[config.mk]
export PLATFORM = asap7
export DESIGN_NAME = multicycle_sequencer_flat
export DESIGN_NICKNAME = d
export VERILOG_FILES = /design/src/rtl/cpu_pkg.sv /design/src/rtl/multicycle_sequencer_if.sv /design/src/rtl/mem_wait_timer.sv /design/src/rtl/multicycle_sequencer.sv /design/src/flat_wrapper.sv
export SDC_FILE = /design/constraint.sdc
export NUM_CORES = 1
export LEC_CHECK = 0
export BUFFER_PORTS_ARGS = -buffer_cell BUFx2_ASAP7_75t_R
export CORE_MARGIN = 1.2
export CORE_UTILIZATION = 35
export CORNER = TC
export DETAILED_ROUTE_END_ITERATION = 6
export SYNTH_ARGS = -nofsm -noshare
export SYNTH_HDL_FRONTEND = slang
export SYNTH_SLANG_ARGS = --single-unit
[constraint.sdc]
# times in ps, capacitances in fF
create_clock -name Clk -period 390 [get_ports Clk]
set_input_delay 58.5 -clock Clk [delete_from_list [all_inputs] [get_ports Clk]]
set_output_delay 58.5 -clock Clk [all_outputs]
set_load 1 [all_outputs]
[src/rtl/cpu_pkg.sv]
// Shared opcode constants and sequencer state encoding for the 2-bit-opcode CPU.
package cpu_pkg;

   localparam logic [1:0] OP_R   = 2'b00;
   localparam logic [1:0] OP_LW  = 2'b01;
   localparam logic [1:0] OP_SW  = 2'b10;
   localparam logic [1:0] OP_BEQ = 2'b11;

   typedef enum logic [3:0] {
      IDLE   = 4'd0,
      FETCH  = 4'd1,
      DECODE = 4'd2,
      EXEC_R = 4'd3,
      WB_R   = 4'd4,
      ADDR   = 4'd5,
      MEM    = 4'd6,
      WB_LD  = 4'd7,
      BRANCH = 4'd8,
      FAULT  = 4'd9
   } state_t;

endpackage

[src/rtl/multicycle_sequencer_if.sv]
// Control/status bundle between the sequencer and the datapath it steers.
interface multicycle_sequencer_if #(
   parameter int CNT_W = 16
);
   logic             Run;
   logic [1:0]       op;
   logic             Zero;
   logic             MemReady;
   logic             PCWrite;
   logic             IRWrite;
   logic             RegDst;
   logic             RegWrite;
   logic             ALUSrc;
   logic             Branch;
   logic             MemRead;
   logic             MemWrite;
   logic             MemtoReg;
   logic             ALUOp;
   logic             Busy;
   logic             Fault;
   logic [CNT_W-1:0] InstrCount;

   modport master (
      output Run, op, Zero, MemReady,
      input  PCWrite, IRWrite, RegDst, RegWrite, ALUSrc, Branch,
             MemRead, MemWrite, MemtoReg, ALUOp, Busy, Fault, InstrCount
   );

   modport slave (
      input  Run, op, Zero, MemReady,
      output PCWrite, IRWrite, RegDst, RegWrite, ALUSrc, Branch,
             MemRead, MemWrite, MemtoReg, ALUOp, Busy, Fault, InstrCount
   );
endinterface

[src/rtl/mem_wait_timer.sv]
// Counts consecutive MEM cycles without MemReady; expired flags that the current
// miss is the one that brings the count to TIMEOUT.
module mem_wait_timer #(
   parameter int TIMEOUT = 15
) (
   input  logic Clk,
   input  logic Clear,
   input  logic i_clr,
   input  logic i_inc,
   output logic expired
);
   localparam logic [4:0] LIMIT = 5'(TIMEOUT);

   logic [3:0] r_cnt;
   logic [4:0] w_cnt_next;

   always_ff @(posedge Clk) begin
      if (Clear || i_clr) begin
         r_cnt <= '0;
      end else if (i_inc) begin
         r_cnt <= r_cnt + 4'd1;
      end
   end

   assign w_cnt_next = {1'b0, r_cnt} + 5'd1;
   assign expired    = i_inc && (w_cnt_next >= LIMIT);

endmodule

[src/rtl/multicycle_sequencer.sv]
// Multi-cycle control sequencer: Moore FSM stepping fetch/decode/execute/mem/wb,
// with a timed data-memory handshake and a retired-instruction counter.
//
// state  | meaning
// IDLE   | waiting for Run
// FETCH  | load IR, PC <= PC+1
// DECODE | latch opcode, pick the execution path
// EXEC_R | R-type ALU operation
// WB_R   | R-type register write, retire
// ADDR   | load/store address computation, reset wait timer
// MEM    | data-memory access, waits on MemReady
// WB_LD  | load register write, retire
// BRANCH | compare and conditional PC write, retire
// FAULT  | memory timeout, held until Clear
module multicycle_sequencer
   import cpu_pkg::*;
#(
   parameter int TIMEOUT = 15,
   parameter int CNT_W   = 16
) (
   input  logic                    Clk,
   input  logic                    Clear,
   multicycle_sequencer_if.slave   bus
);
   state_t           r_state;
   state_t           w_next;
   logic [1:0]       r_op_q;
   logic [CNT_W-1:0] r_instr_count;
   logic             w_retire;
   logic             w_tmr_clr;
   logic             w_tmr_inc;
   logic             w_expired;

   mem_wait_timer #(.TIMEOUT(TIMEOUT)) u_timer (
      .Clk     (Clk),
      .Clear   (Clear),
      .i_clr   (w_tmr_clr),
      .i_inc   (w_tmr_inc),
      .expired (w_expired)
   );

   always_ff @(posedge Clk) begin
      if (Clear) begin
         r_state       <= IDLE;
         r_op_q        <= OP_R;
         r_instr_count <= '0;
      end else begin
         r_state <= w_next;
         if (r_state == DECODE) r_op_q <= bus.op;
         if (w_retire) r_instr_count <= r_instr_count + CNT_W'(1);
      end
   end

   always_comb begin
      w_next    = r_state;
      w_retire  = 1'b0;
      w_tmr_clr = 1'b0;
      w_tmr_inc = 1'b0;
      case (r_state)
         IDLE:   if (bus.Run) w_next = FETCH;
         FETCH:  w_next = DECODE;
         DECODE: begin
            case (bus.op)
               OP_R:         w_next = EXEC_R;
               OP_LW, OP_SW: w_next = ADDR;
               default:      w_next = BRANCH;
            endcase
         end
         EXEC_R: w_next = WB_R;
         WB_R:   w_retire = 1'b1;
         ADDR: begin
            w_tmr_clr = 1'b1;
            w_next    = MEM;
         end
         MEM: begin
            // A late MemReady on the would-be timeout cycle still completes the access.
            if (bus.MemReady) begin
               if (r_op_q == OP_LW) w_next = WB_LD;
               else                 w_retire = 1'b1;
            end else begin
               w_tmr_inc = 1'b1;
               if (w_expired) w_next = FAULT;
            end
         end
         WB_LD:  w_retire = 1'b1;
         BRANCH: w_retire = 1'b1;
         FAULT:  w_next = FAULT;
         default: w_next = IDLE;
      endcase
      if (w_retire) w_next = bus.Run ? FETCH : IDLE;
   end

   always_comb begin
      bus.PCWrite  = 1'b0;
      bus.IRWrite  = 1'b0;
      bus.RegDst   = 1'b0;
      bus.RegWrite = 1'b0;
      bus.ALUSrc   = 1'b0;
      bus.Branch   = 1'b0;
      bus.MemRead  = 1'b0;
      bus.MemWrite = 1'b0;
      bus.MemtoReg = 1'b0;
      bus.ALUOp    = 1'b0;
      case (r_state)
         FETCH: begin
            bus.IRWrite = 1'b1;
            bus.PCWrite = 1'b1;
         end
         EXEC_R: begin
            bus.ALUOp  = 1'b1;
            bus.RegDst = 1'b1;
         end
         WB_R: begin
            bus.RegDst   = 1'b1;
            bus.RegWrite = 1'b1;
            bus.ALUOp    = 1'b1;
         end
         ADDR: bus.ALUSrc = 1'b1;
         MEM: begin
            bus.ALUSrc   = 1'b1;
            bus.MemRead  = (r_op_q == OP_LW);
            bus.MemWrite = (r_op_q == OP_SW);
         end
         WB_LD: begin
            bus.RegWrite = 1'b1;
            bus.MemtoReg = 1'b1;
         end
         BRANCH: begin
            bus.Branch  = 1'b1;
            bus.PCWrite = bus.Zero;
         end
         default: ;
      endcase
   end

   assign bus.Busy       = (r_state != IDLE) && (r_state != FAULT);
   assign bus.Fault      = (r_state == FAULT);
   assign bus.InstrCount = r_instr_count;

endmodule

[src/flat_wrapper.sv]
// flat-port wrapper written by rule: the top's interface ports become plain ports
module multicycle_sequencer_flat import cpu_pkg::*;
#(
   parameter int TIMEOUT = 15,
   parameter int CNT_W   = 16
)
  (Clk, Clear, bus_Run, bus_op, bus_Zero, bus_MemReady, bus_PCWrite, bus_IRWrite, bus_RegDst, bus_RegWrite, bus_ALUSrc, bus_Branch, bus_MemRead, bus_MemWrite, bus_MemtoReg, bus_ALUOp, bus_Busy, bus_Fault, bus_InstrCount);
  multicycle_sequencer_if #(.CNT_W(CNT_W)) bus_i ();
  input  logic Clk;
  input  logic Clear;
  input wire logic [$bits(bus_i.Run)-1:0] bus_Run;
  input wire logic [$bits(bus_i.op)-1:0] bus_op;
  input wire logic [$bits(bus_i.Zero)-1:0] bus_Zero;
  input wire logic [$bits(bus_i.MemReady)-1:0] bus_MemReady;
  output wire logic [$bits(bus_i.PCWrite)-1:0] bus_PCWrite;
  output wire logic [$bits(bus_i.IRWrite)-1:0] bus_IRWrite;
  output wire logic [$bits(bus_i.RegDst)-1:0] bus_RegDst;
  output wire logic [$bits(bus_i.RegWrite)-1:0] bus_RegWrite;
  output wire logic [$bits(bus_i.ALUSrc)-1:0] bus_ALUSrc;
  output wire logic [$bits(bus_i.Branch)-1:0] bus_Branch;
  output wire logic [$bits(bus_i.MemRead)-1:0] bus_MemRead;
  output wire logic [$bits(bus_i.MemWrite)-1:0] bus_MemWrite;
  output wire logic [$bits(bus_i.MemtoReg)-1:0] bus_MemtoReg;
  output wire logic [$bits(bus_i.ALUOp)-1:0] bus_ALUOp;
  output wire logic [$bits(bus_i.Busy)-1:0] bus_Busy;
  output wire logic [$bits(bus_i.Fault)-1:0] bus_Fault;
  output wire logic [$bits(bus_i.InstrCount)-1:0] bus_InstrCount;
  assign bus_i.Run = bus_Run;
  assign bus_i.op = bus_op;
  assign bus_i.Zero = bus_Zero;
  assign bus_i.MemReady = bus_MemReady;
  assign bus_PCWrite = bus_i.PCWrite;
  assign bus_IRWrite = bus_i.IRWrite;
  assign bus_RegDst = bus_i.RegDst;
  assign bus_RegWrite = bus_i.RegWrite;
  assign bus_ALUSrc = bus_i.ALUSrc;
  assign bus_Branch = bus_i.Branch;
  assign bus_MemRead = bus_i.MemRead;
  assign bus_MemWrite = bus_i.MemWrite;
  assign bus_MemtoReg = bus_i.MemtoReg;
  assign bus_ALUOp = bus_i.ALUOp;
  assign bus_Busy = bus_i.Busy;
  assign bus_Fault = bus_i.Fault;
  assign bus_InstrCount = bus_i.InstrCount;
  multicycle_sequencer #(.TIMEOUT(TIMEOUT), .CNT_W(CNT_W)) u_core (.Clk(Clk), .Clear(Clear), .bus(bus_i));
endmodule
* Word level (Yosys, flattened, before mapping)
Index checks and enable logic that the tools add are counted.
** Storage, ports and cells
- Bits in registers :: 26
- Input port bits :: 7
- Output and inout port bits :: 28
- Logic and storage cells :: 61
** Cells by class
- $add $sub $neg :: 3
- $lt $le $gt $ge :: 1
- Equality and inequality tests :: 18
- Multiplexer cells :: 23
- Reduce and logical (&&, ||, !) cells :: 12
** Operators with widths (count)
- $pmux W4 S8 :: 1
- $mux W4 :: 5
- $add A16 B1 Y16 const B :: 1
- $eq A4 B3 Y1 const B :: 4
- $mux W1 :: 14
- $eq A4 B2 Y1 const B :: 2
- $eq A4 B4 Y1 const B :: 2
- $pmux W4 S2 :: 1
- $reduce_or A2 Y1 :: 4
- $add A4 B1 Y5 const B :: 1
- $ge A5 B4 Y1 const B :: 1
- $add A4 B1 Y4 const B :: 1
- $eq A2 B1 Y1 const B :: 2
- $eq A2 B2 Y1 const B :: 2
- $eq A4 B1 Y1 const B :: 1
- $logic_not A4 Y1 :: 1
- $ne A4 B2 Y1 const B :: 1
- $ne A4 B3 Y1 const B :: 1
- $ne A4 B4 Y1 const B :: 1
- $pmux W1 S2 :: 2
- $reduce_and A4 Y1 :: 1
- $reduce_bool A4 Y1 :: 1
- $ne A3 B2 Y1 const B :: 1
- $reduce_or A3 Y1 :: 1
- other kinds (4) :: 5

* Logic depth before layout (Yosys ltp)
Gate-level depths: netlist of the first run.
- Depth after elaboration :: 7
- Gate-level depth with buffers :: 8
- Mapped depth without buffers :: 5

* Cells and area by module
From an unflattened synthesis of the first run, not the netlist that was laid out.
** Second synthesis, totals
- Cells, all modules :: 195
- Area total of the unflattened synthesis :: 23.692 µm²
** By module, submodules not included
- multicycle_sequencer :: instances 1, cells an instance 171, area each 20.485 µm², seq. area each 6.415 µm²
- mem_wait_timer :: instances 1, cells an instance 24, area each 3.208 µm², seq. area each 1.166 µm²

* Least setup slack after synthesis of the first run
No wires, ideal clock.
- Kind :: register to register
- Start point :: register u_core.r_instr_count[2], in the netlist u_core.bus.InstrCount[2]
- End point :: register u_core.r_instr_count[15], in the netlist u_core.bus.InstrCount[15]
- Setup time :: 20.1 ps
- Arrival time :: 273.2 ps
- Required time :: 369.9 ps
- Setup slack :: 96.7 ps
- Stages on the path, launching flop included :: 7
- Path buffers :: 1
- Period minus slack after synthesis :: 293.3 ps
- Path through :: DFFHQNx1 > OR4x1 > BUFx6f > OR4x1 > OR5x1 > OAI21x1 > AND3x2
** Between the ends
- Longest elaborated chain between the ends :: 1
** RTL lines
- start, declared :: RTL line multicycle_sequencer.sv:28 : logic [CNT_W-1:0] r_instr_count;
- start signal, assigned :: RTL line multicycle_sequencer.sv:50 : if (w_retire) r_instr_count <= r_instr_count + CNT_W'(1);
- $add A16 B1 Y16 :: RTL line multicycle_sequencer.sv:50
Every way passes these cells.
A chain may end at the register's enable or synchronous reset.

* Final worst setup path of the first run
- Start point :: register u_core.r_state[0]
- End point :: output bus_PCWrite
** Between the ends
- Longest elaborated chain between the ends :: 2
- Elaborated cells on any way between the ends :: 3
- Those cells by class :: 2 x eq/ne; 1 x mux
** RTL lines
- start, declared :: RTL line multicycle_sequencer.sv:25 : state_t r_state;
- start signal, assigned :: RTL line multicycle_sequencer.sv:48 : r_state <= w_next;
- $eq A4 B4 Y1 or $eq A4 B1 Y1 (tied branches) :: RTL line multicycle_sequencer.sv:104 : case (r_state)
- $pmux W1 S2 * :: RTL line multicycle_sequencer.sv:104
- end, declared :: RTL line flat_wrapper.sv:15 : output wire logic [$bits(bus_i.PCWrite)-1:0] bus_PCWrite;
Mark *: on every way between the ends. The rest lies on a longest branch, timed or not.

==> run_results.csv, run 1 <==
group,metric,value,unit
cts,cts_inserted_buffers,3,
finish,layout_common_cells,"BUFx2, INVx1, DFFHQNx1",
finish,design_area,26.70,um2
yosys,ys_seq_elements,26,
detailed_routing,via_per_inst,6.378,
yosys,ys_types,31,
min_path,hold_path_class,"in2reg",
worst_setup_path,crit_type,"reg2out",
sta,setup_ws,51.40,ps
yosys,yosys.area.top_type_share,32.66,%
worst_setup_path,worstPathArrival,280,ps
worst_setup_path,worst_setup_path_end_kind,"primary output",
yosys,synth.area.top_cells,"DFFHQNx1, AND3x1, INVx1",
sta,worst_pin_slew,96.20,ps
worst_setup_path,startpoint_type,"flip-flop",
floorplanning,io_pins,35,
finish,syn2layout_area_growth,15.01,%
detailed_routing,dr_wl_m4,52,um
grt,grt_pass1_vias,1596,
cts,htreeDepth,1,
floorplanning,fp.dieH,10.54,um
detailed_routing,dr_wl_m3,196,um
yosys,ys_seq_area_share,32.66,%
detailed_routing,drt-initial-drc-count,37,
yosys,netlist_instances,194,
floorplanning,core,63.42,um2
sta,fin_setup_tns,0,ps
cts,cts_tree,"done",
sta,finalSetupViolCount,0,
floorplanning,start_util,36.60,%
finish,final_nets,228,
yosys,synthFlopType,"DFFHQNx1",
place,placed_cells,274,
detailed_routing,dr.pass1.iters,2,
sta,maxSlewViolCount,0,
job,maxCapViolCount,0,
cts,cts_max_path_buffers,2,
cts,cts-root-buf,"BUFx2",
finish,insertedDiodeCount,0,
place,gp_congestion,0.5001,
pwr,p_leak,24.55,nW
detailed_routing,ant_nets,0,
detailed_routing,vias,1773,
min_path,min_path_cells,2,
grt,grt_max_degree,24,
finish,layout_commonest_cell,"BUFx2",
cts,clkSinkCount,26,
yosys,synth_nets,201,
finish,drive_above_1_share,34.55,%
place,post-place-ws,81.28,ps
floorplanning,dieArea,111.2,um2
worst_setup_path,path_max_fanout,9,
worst_setup_path,r2r_cells,6,
grt,grt_overflow,0,
grt,track_usage,4.956,%
finish,fin_util,42.09,%
sta,relSlewSlack,69.94,%
yosys,synth.largest_area_cell,"DFFHQNx1",
sta,fmax,2953,MHz
detailed_routing,m2Wirelength,188,um
cts,hold_buffers,0,
floorplanning,rows,29,
place,dpl.hpwl,343.3,um
yosys,synthArstFlopShare,0,%
cts,cts_setup_buffers,0,
sta,finClkSkew,6.328,ps
yosys,syn_area,23.21,um2
pwr,p_total,0.1486,mW
detailed_routing,wl_per_cell,1.619,um
yosys,ys_warn_count,1,
cts,clkTransAtPathRegs,45,ps
worst_setup_path,cp.required,332,ps
place,io_buffer_count,34,
pwr,p_per_area,5567,nW/um2
sta,period_needed,338.6,ps
yosys,syn-mean-instance-area,0.1196,um2
sta,hold_viol,0,
cts,cts_resized,0,
pwr,peakVddDrop,1.413,mV
sta,hold_slack,34.09,ps
finish,final_cells,278,
cts,clock_latency,53,ps
status,outcome,"finished clean",
grt,grt_pass1_wl,723,um
place,placed_cell_area,26.40,um2
floorplanning,die_x,10.54,um
sta,min_period_over_period,86.82,%
detailed_routing,drc,0,
detailed_routing,routed_wl,450,um
sta,rsz0062_at_grt,"false",
-- flip-flops by register name (all words and copies together), names as in the netlist --
| name | cells |
|---|---|
| u_core.r_state | 4 |
| u_core.r_op_q | 2 |
| u_core.u_timer.r_cnt | 4 |
| u_core.bus.InstrCount | 16 |
-- final timing paths --
| kind | from | end | slack [ps] |
|---|---|---|---|
| worst max-delay path | u_core.r_state[0] | bus_PCWrite | 51 |
| worst min-delay path | bus_Run | u_core.r_state[0] | 34 |
| worst max register to register | u_core.r_state[2] | u_core.bus.InstrCount[10] | 72 |
| worst min register to register | u_core.bus.InstrCount[10] | u_core.bus.InstrCount[10] | 67 |
-- final cells by class --
cell class | count | area, um2
fill | 349 | 36.73
multi-input combinational | 126 | 13.25
sequential | 26 | 7.582
timing repair buffer | 36 | 2.654
tap | 58 | 1.691
inverter | 28 | 1.225
clock buffer | 3 | 0.2187
clock inverter | 1 | 0.07290
-- synthesized netlist by cell type, types with 8 or more instances --
master    instances
OR4x1             9
NOR2x1           12
INVx1            28
AND3x1           14
NAND2x1          10
OAI21x1           8
AO21x1            9
OR3x1            10
DFFHQNx1         26
BUFx2             9
AND2x2            8
OA211x2           8
-- logic make-up (layout without fill, tap and decap cells) --
family,Yosys count,after routing,share of synthesized area (%)
buffers and inverters,42,68,10.24
AO/OA/AOI/OAI,35,35,18.15
XOR/XNOR,6,6,4.209
AND/OR/NAND/NOR,85,85,34.74
flip-flops,26,26,32.66
-- power breakdown --
part | internal, mW | total, mW | switching (mW) | leakage (nW)
clock network | 0.00915 | 0.0347 | 0.0255 | 0.281
logic | 0.0142 | 0.0292 | 0.0150 | 18.6
registers | 0.0811 | 0.0847 | 0.00357 | 5.70
-- critical path: stages (launching register included) --
cell and delay (ps):
DFFHQNx1 90, INVx1 39, AND2x2 32, AND3x1 30
AO21x1 18, BUFx2 19
-- routing by layer --
metal | share of wire [%] | global-route usage (%)
M2 | 42 | 11.69
M3 | 44 | 8.661
M4 | 12 | 2.578
M5 | 2.9 | 1.355
M6 | 0 | 0
M7 | 0 | 0
No activity file was read; power rests on OpenSTA's default activity.
==> inputs of run 2 (changes only) <==
Settings changed: RECOVER_POWER set to 50, TNS_END_PERCENT set to 1.
==> run 2 against run 1 <==
Effect of this change:
- setup slack gained 0.25 ps
- clock-buffer cell count is the same
- sequential power is essentially flat
- critical path type unchanged
- highest routed layer unchanged
==> run_results.csv, run 2 (same netlist as run 1, synthesis figures left out) <==
group,metric,value,unit
cts,cts_setup_buffers,0,
cts,clock_latency,53,ps
floorplanning,die_x,10.54,um
pwr,peakVddDrop,1.410,mV
cts,hold_buffers,0,
grt,grt_max_degree,24,
detailed_routing,drt-initial-drc-count,37,
worst_setup_path,startpoint_type,"flip-flop",
place,io_buffer_count,34,
cts,clkSinkCount,26,
status,outcome,"finished clean",
sta,period_needed,338.4,ps
sta,finClkSkew,6.372,ps
worst_setup_path,r2r_cells,6,
sta,finalSetupViolCount,0,
min_path,worstHoldEndpoint,"u_core.r_state[0]",
floorplanning,io_pins,35,
min_path,hold_path_class,"in2reg",
cts,cts_resized,0,
finish,layout_commonest_cell,"BUFx2",
cts,cts_inserted_buffers,3,
detailed_routing,vias,1774,
worst_setup_path,worstPathArrival,280,ps
pwr,p_leak,24.48,nW
worst_setup_path,cp.required,332,ps
floorplanning,rows,29,
sta,maxSlewViolCount,0,
cts,cts_tree,"done",
grt,grt_pass1_wl,723,um
grt,grt_pass1_vias,1596,
worst_setup_path,worst_setup_path_end_kind,"primary output",
worst_setup_path,path_cells,"INVx1 -> AND2x2 -> AND3x1 -> AO21x1 -> BUFx2",
grt,use_m3,8.661,%
min_path,min_path_cells,2,
cts,htreeDepth,1,
grt,use_m2,11.69,%
finish,layout_common_cells,"BUFx2, INVx1, DFFHQNx1",
detailed_routing,drc,0,
sta,hold_viol,0,
grt,grt.busiest_layer,"M2",
pwr,p_per_area,5567,nW/um2
grt,track_usage,4.956,%
grt,m4_usage,2.578,%
floorplanning,start_util,36.60,%
grt,grt_overflow,0,
finish,largest_register_ffs,16,
detailed_routing,routed_wl,450,um
worst_setup_path,rr_endpoint,"u_core.bus.InstrCount[10]",
worst_setup_path,path_max_fanout,9,
min_path,holdCritStartpoint,"bus_Run",
sta,fmax,2955,MHz
worst_setup_path,crit_type,"reg2out",
finish,final_nets,228,
place,gp_congestion,0.5001,
cts,cts-root-buf,"BUFx2",
finish,drive_above_1_share,34.55,%
floorplanning,fp.dieH,10.54,um
sta,min_period_over_period,86.76,%
floorplanning,core,63.42,um2
detailed_routing,dr.pass1.iters,2,
sta,relSlewSlack,69.88,%
sta,rsz0062_at_grt,"false",
sta,fin_setup_tns,0,ps
place,dpl.hpwl,343.3,um
cts,clkTransAtPathRegs,45,ps
sta,hold_slack,34.14,ps
detailed_routing,ant_nets,0,
detailed_routing,via_per_inst,6.381,
floorplanning,dieArea,111.2,um2
finish,insertedDiodeCount,0,
worst_setup_path,max_stage_delay,90,ps
job,maxCapViolCount,0,
finish,syn2layout_area_growth,14.95,%
worst_setup_path,r2r_start,"u_core.r_state[2]",
worst_setup_path,ff2ff_setup_slack,55,ps
sta,worst_pin_slew,96.39,ps
cts,cts_max_path_buffers,2,
detailed_routing,wl_per_cell,1.619,um
worst_setup_path,slowest_stage,"DFFHQNx1",
-- run 2: where the power goes --
part           internal, mW  total (mW)  switching (mW)
clock               0.00915      0.0347          0.0255
sequential           0.0811      0.0847         0.00356
combinational        0.0141      0.0292          0.0150
total                 0.104       0.149          0.0441
-- run 2: worst max-delay path by stage --
| stage | startpoint | depth (start not counted) | endpoint | slack [ps] |
|---|---|---|---|---|
| floorplan | u_core.bus.InstrCount[2] | 6 | u_core.bus.InstrCount[15] | 97 |
| global placement | u_core.bus.InstrCount[2] | 5 | u_core.bus.InstrCount[15] | 81 |
| detailed placement | u_core.bus.InstrCount[2] | 5 | u_core.bus.InstrCount[15] | 81 |
| CTS | u_core.r_state[0] | 5 | bus_PCWrite | 53 |
| global route | u_core.r_state[0] | 5 | bus_PCWrite | 42 |
| finish | u_core.r_state[0] | 5 | bus_PCWrite | 52 |
-- run 2: routing by layer --
| metal | wire (um) | vias up |
|---|---|---|
| M7 | 0 | - |
| M6 | 0 | 0 |
| M5 | 13 | 0 |
| M4 | 52 | 13 |
| M3 | 196 | 100 |
| M2 | 188 | 942 |
| M1 | - | 719 |
-- run 2: worst max-delay path, delay by kind of cell (launching register included) --
kind	cells	cell delay [ps]
AO/OA/AOI/OAI	1	18
buffers and inverters	2	57
flip-flops	1	90
AND/OR/NAND/NOR	2	62
-- run 2: stage by stage --
stage	utilization [%]	area (um2)	std cells	total power, mW	setup WS (ps)
after floorplan	-	23.21	194	0.1126	96.70
after global placement	41.63	26.40	274	0.1179	81.30
after detailed placement	41.63	26.40	274	0.1176	81.28
after CTS	42.09	26.70	278	0.1496	52.83
after global routing	42.07	26.68	278	0.1535	41.96
final	42.07	26.68	278	0.1485	51.65
-- run 2: layout make-up --
cell class | instances | area [um2]
tap | 58 | 1.691
multi-input combinational | 126 | 13.25
clock inverter | 1 | 0.07290
fill | 350 | 36.74
clock buffer | 3 | 0.2187
inverter | 28 | 1.225
sequential | 26 | 7.582
timing repair buffer | 36 | 2.639
==> inputs of run 3 (changes only) <==
Settings changed: BUFFER_PORTS_ARGS -buffer_cell BUFx2_ASAP7_75t_R to -buffer_cell BUFx4_ASAP7_75t_R.
==> run 3 against run 2 <==
Effect of this change:
- design area increased by 3.4%
- cell count decreased by 0.36%
- utilization increased by 1.4 points
- highest routed layer unchanged
- combinational power up 7.9%
- fmax decreased by 0.51%
- critical path type unchanged
==> run_results.csv, run 3 (same netlist as run 1, synthesis figures left out) <==
group,metric,value,unit
status,outcome,"finished clean",
worst_setup_path,rr_endpoint,"u_core.bus.InstrCount[10]",
place,placed_cell_area,27.40,um2
finish,largest_register_ffs,16,
cts,cts_max_path_buffers,2,
sta,finClkSkew,4.506,ps
grt,grt_overflow,0,
detailed_routing,dr.pass1.iters,2,
sta,hold_slack,34.18,ps
sta,fin_setup_tns,0,ps
finish,final_cells,277,
finish,fin_util,43.52,%
finish,syn2layout_area_growth,18.91,%
sta,min_period_over_period,87.20,%
finish,multi_input_area,13.25,um2
floorplanning,rows,29,
sta,relSlewSlack,68.60,%
cts,htreeDepth,1,
pwr,peakVddDrop,1.236,mV
cts,cts-root-buf,"BUFx2",
sta,setup_ws,49.91,ps
worst_setup_path,worst_setup_path_end_kind,"primary output",
min_path,holdCritStartpoint,"Clear",
finish,layout_commonest_cell,"BUFx4",
worst_setup_path,cp.required,332,ps
detailed_routing,drc,0,
finish,final_nets,228,
finish,design_area,27.60,um2
worst_setup_path,r2r_start,"u_core.r_state[2]",
place,io_buffer_count,34,
place,post-place-ws,77.77,ps
job,maxCapViolCount,0,
grt,grt_pass1_wl,748,um
pwr,p_per_area,5352,nW/um2
worst_setup_path,path_max_fanout,9,
sta,fmax,2940,MHz
finish,layout_common_cells,"BUFx4, INVx1, DFFHQNx1",
finish,fill_cells,350,
sta,period_needed,340.1,ps
worst_setup_path,startpoint_type,"flip-flop",
finish,final-seq-area,7.582,um2
min_path,worstHoldEndpoint,"u_core.bus.InstrCount[10]",
detailed_routing,drt-initial-drc-count,38,
pwr,p_total,0.1477,mW
sta,maxSlewViolCount,0,
cts,hold_buffers,0,
floorplanning,start_util,36.60,%
worst_setup_path,ff2ff_setup_slack,52,ps
place,dpl.hpwl,353.2,um
floorplanning,core,63.42,um2
detailed_routing,via_per_inst,6.285,
floorplanning,fp.dieH,10.54,um
pwr,p_leak,27.34,nW
floorplanning,io_pins,35,
cts,clock_latency,50,ps
floorplanning,dieArea,111.2,um2
worst_setup_path,crit_type,"reg2out",
floorplanning,die_x,10.54,um
grt,track_usage,5.065,%
detailed_routing,wl_per_cell,1.628,um
cts,cts_tree,"done",
grt,grt_pass1_vias,1676,
cts,cts_resized,0,
min_path,min_path_cells,2,
grt,grt_max_degree,24,
detailed_routing,routed_wl,451,um
worst_setup_path,worstPathArrival,282,ps
sta,worst_pin_slew,100.5,ps
cts,clkTransAtPathRegs,44,ps
min_path,hold_path_class,"in2reg",
finish,drive_above_1_share,34.25,%
sta,rsz0062_at_grt,"false",
sta,hold_viol,0,
sta,finalSetupViolCount,0,
cts,cts_inserted_buffers,3,
detailed_routing,vias,1741,
detailed_routing,ant_nets,0,
worst_setup_path,r2r_cells,6,
cts,clkSinkCount,26,
cts,cts_setup_buffers,0,
finish,insertedDiodeCount,0,
place,placed_cells,274,
place,gp_congestion,0.5015,
[run 3: metal layers]
layer  wire (um)  global-route usage, %  vias to the layer above
M3           212                  9.635                       70
M4            42                  2.360                       12
M7             0                      0                        -
M2           187                  11.50                      941
M1             -                      -                      718
M5             8                  1.130                        0
M6             0                      0                        0
[run 3: worst max-delay path: stages (launching register included)]
cell      delay, ps
DFFHQNx1         89
INVx1            39
AND2x2           32
AND3x1           29
AO21x1           18
BUFx4            23
[run 3: area by class of cell]
| type | count | share of cell area, % |
|---|---|---|
| inverter | 28 | 4.437 |
| tap | 58 | 6.128 |
| multi-input combinational | 126 | 48.02 |
| timing repair buffer | 36 | 13.15 |
| clock buffer | 3 | 0.7924 |
| sequential | 26 | 27.47 |
[run 3: how the worst max path moves through the flow]
stage | from | to | slack [ps] | depth (start not counted)
final | u_core.r_state[0] | bus_PCWrite | 50 | 5
after global routing | u_core.r_state[0] | bus_PCWrite | 37 | 5
after CTS | u_core.r_state[0] | bus_PCWrite | 48 | 5
after detailed placement | u_core.r_state[2] | u_core.bus.InstrCount[10] | 78 | 6
after global placement | u_core.r_state[2] | u_core.bus.InstrCount[10] | 82 | 6
after floorplan | u_core.bus.InstrCount[2] | u_core.bus.InstrCount[15] | 97 | 6
[run 3: report_power, final]
| part | internal [mW] | switching (mW) | leakage, nW |
|---|---|---|---|
| logic | 0.0165 | 0.0150 | 21.4 |
| registers | 0.0811 | 0.00355 | 5.70 |
| clock network | 0.00811 | 0.0234 | 0.205 |
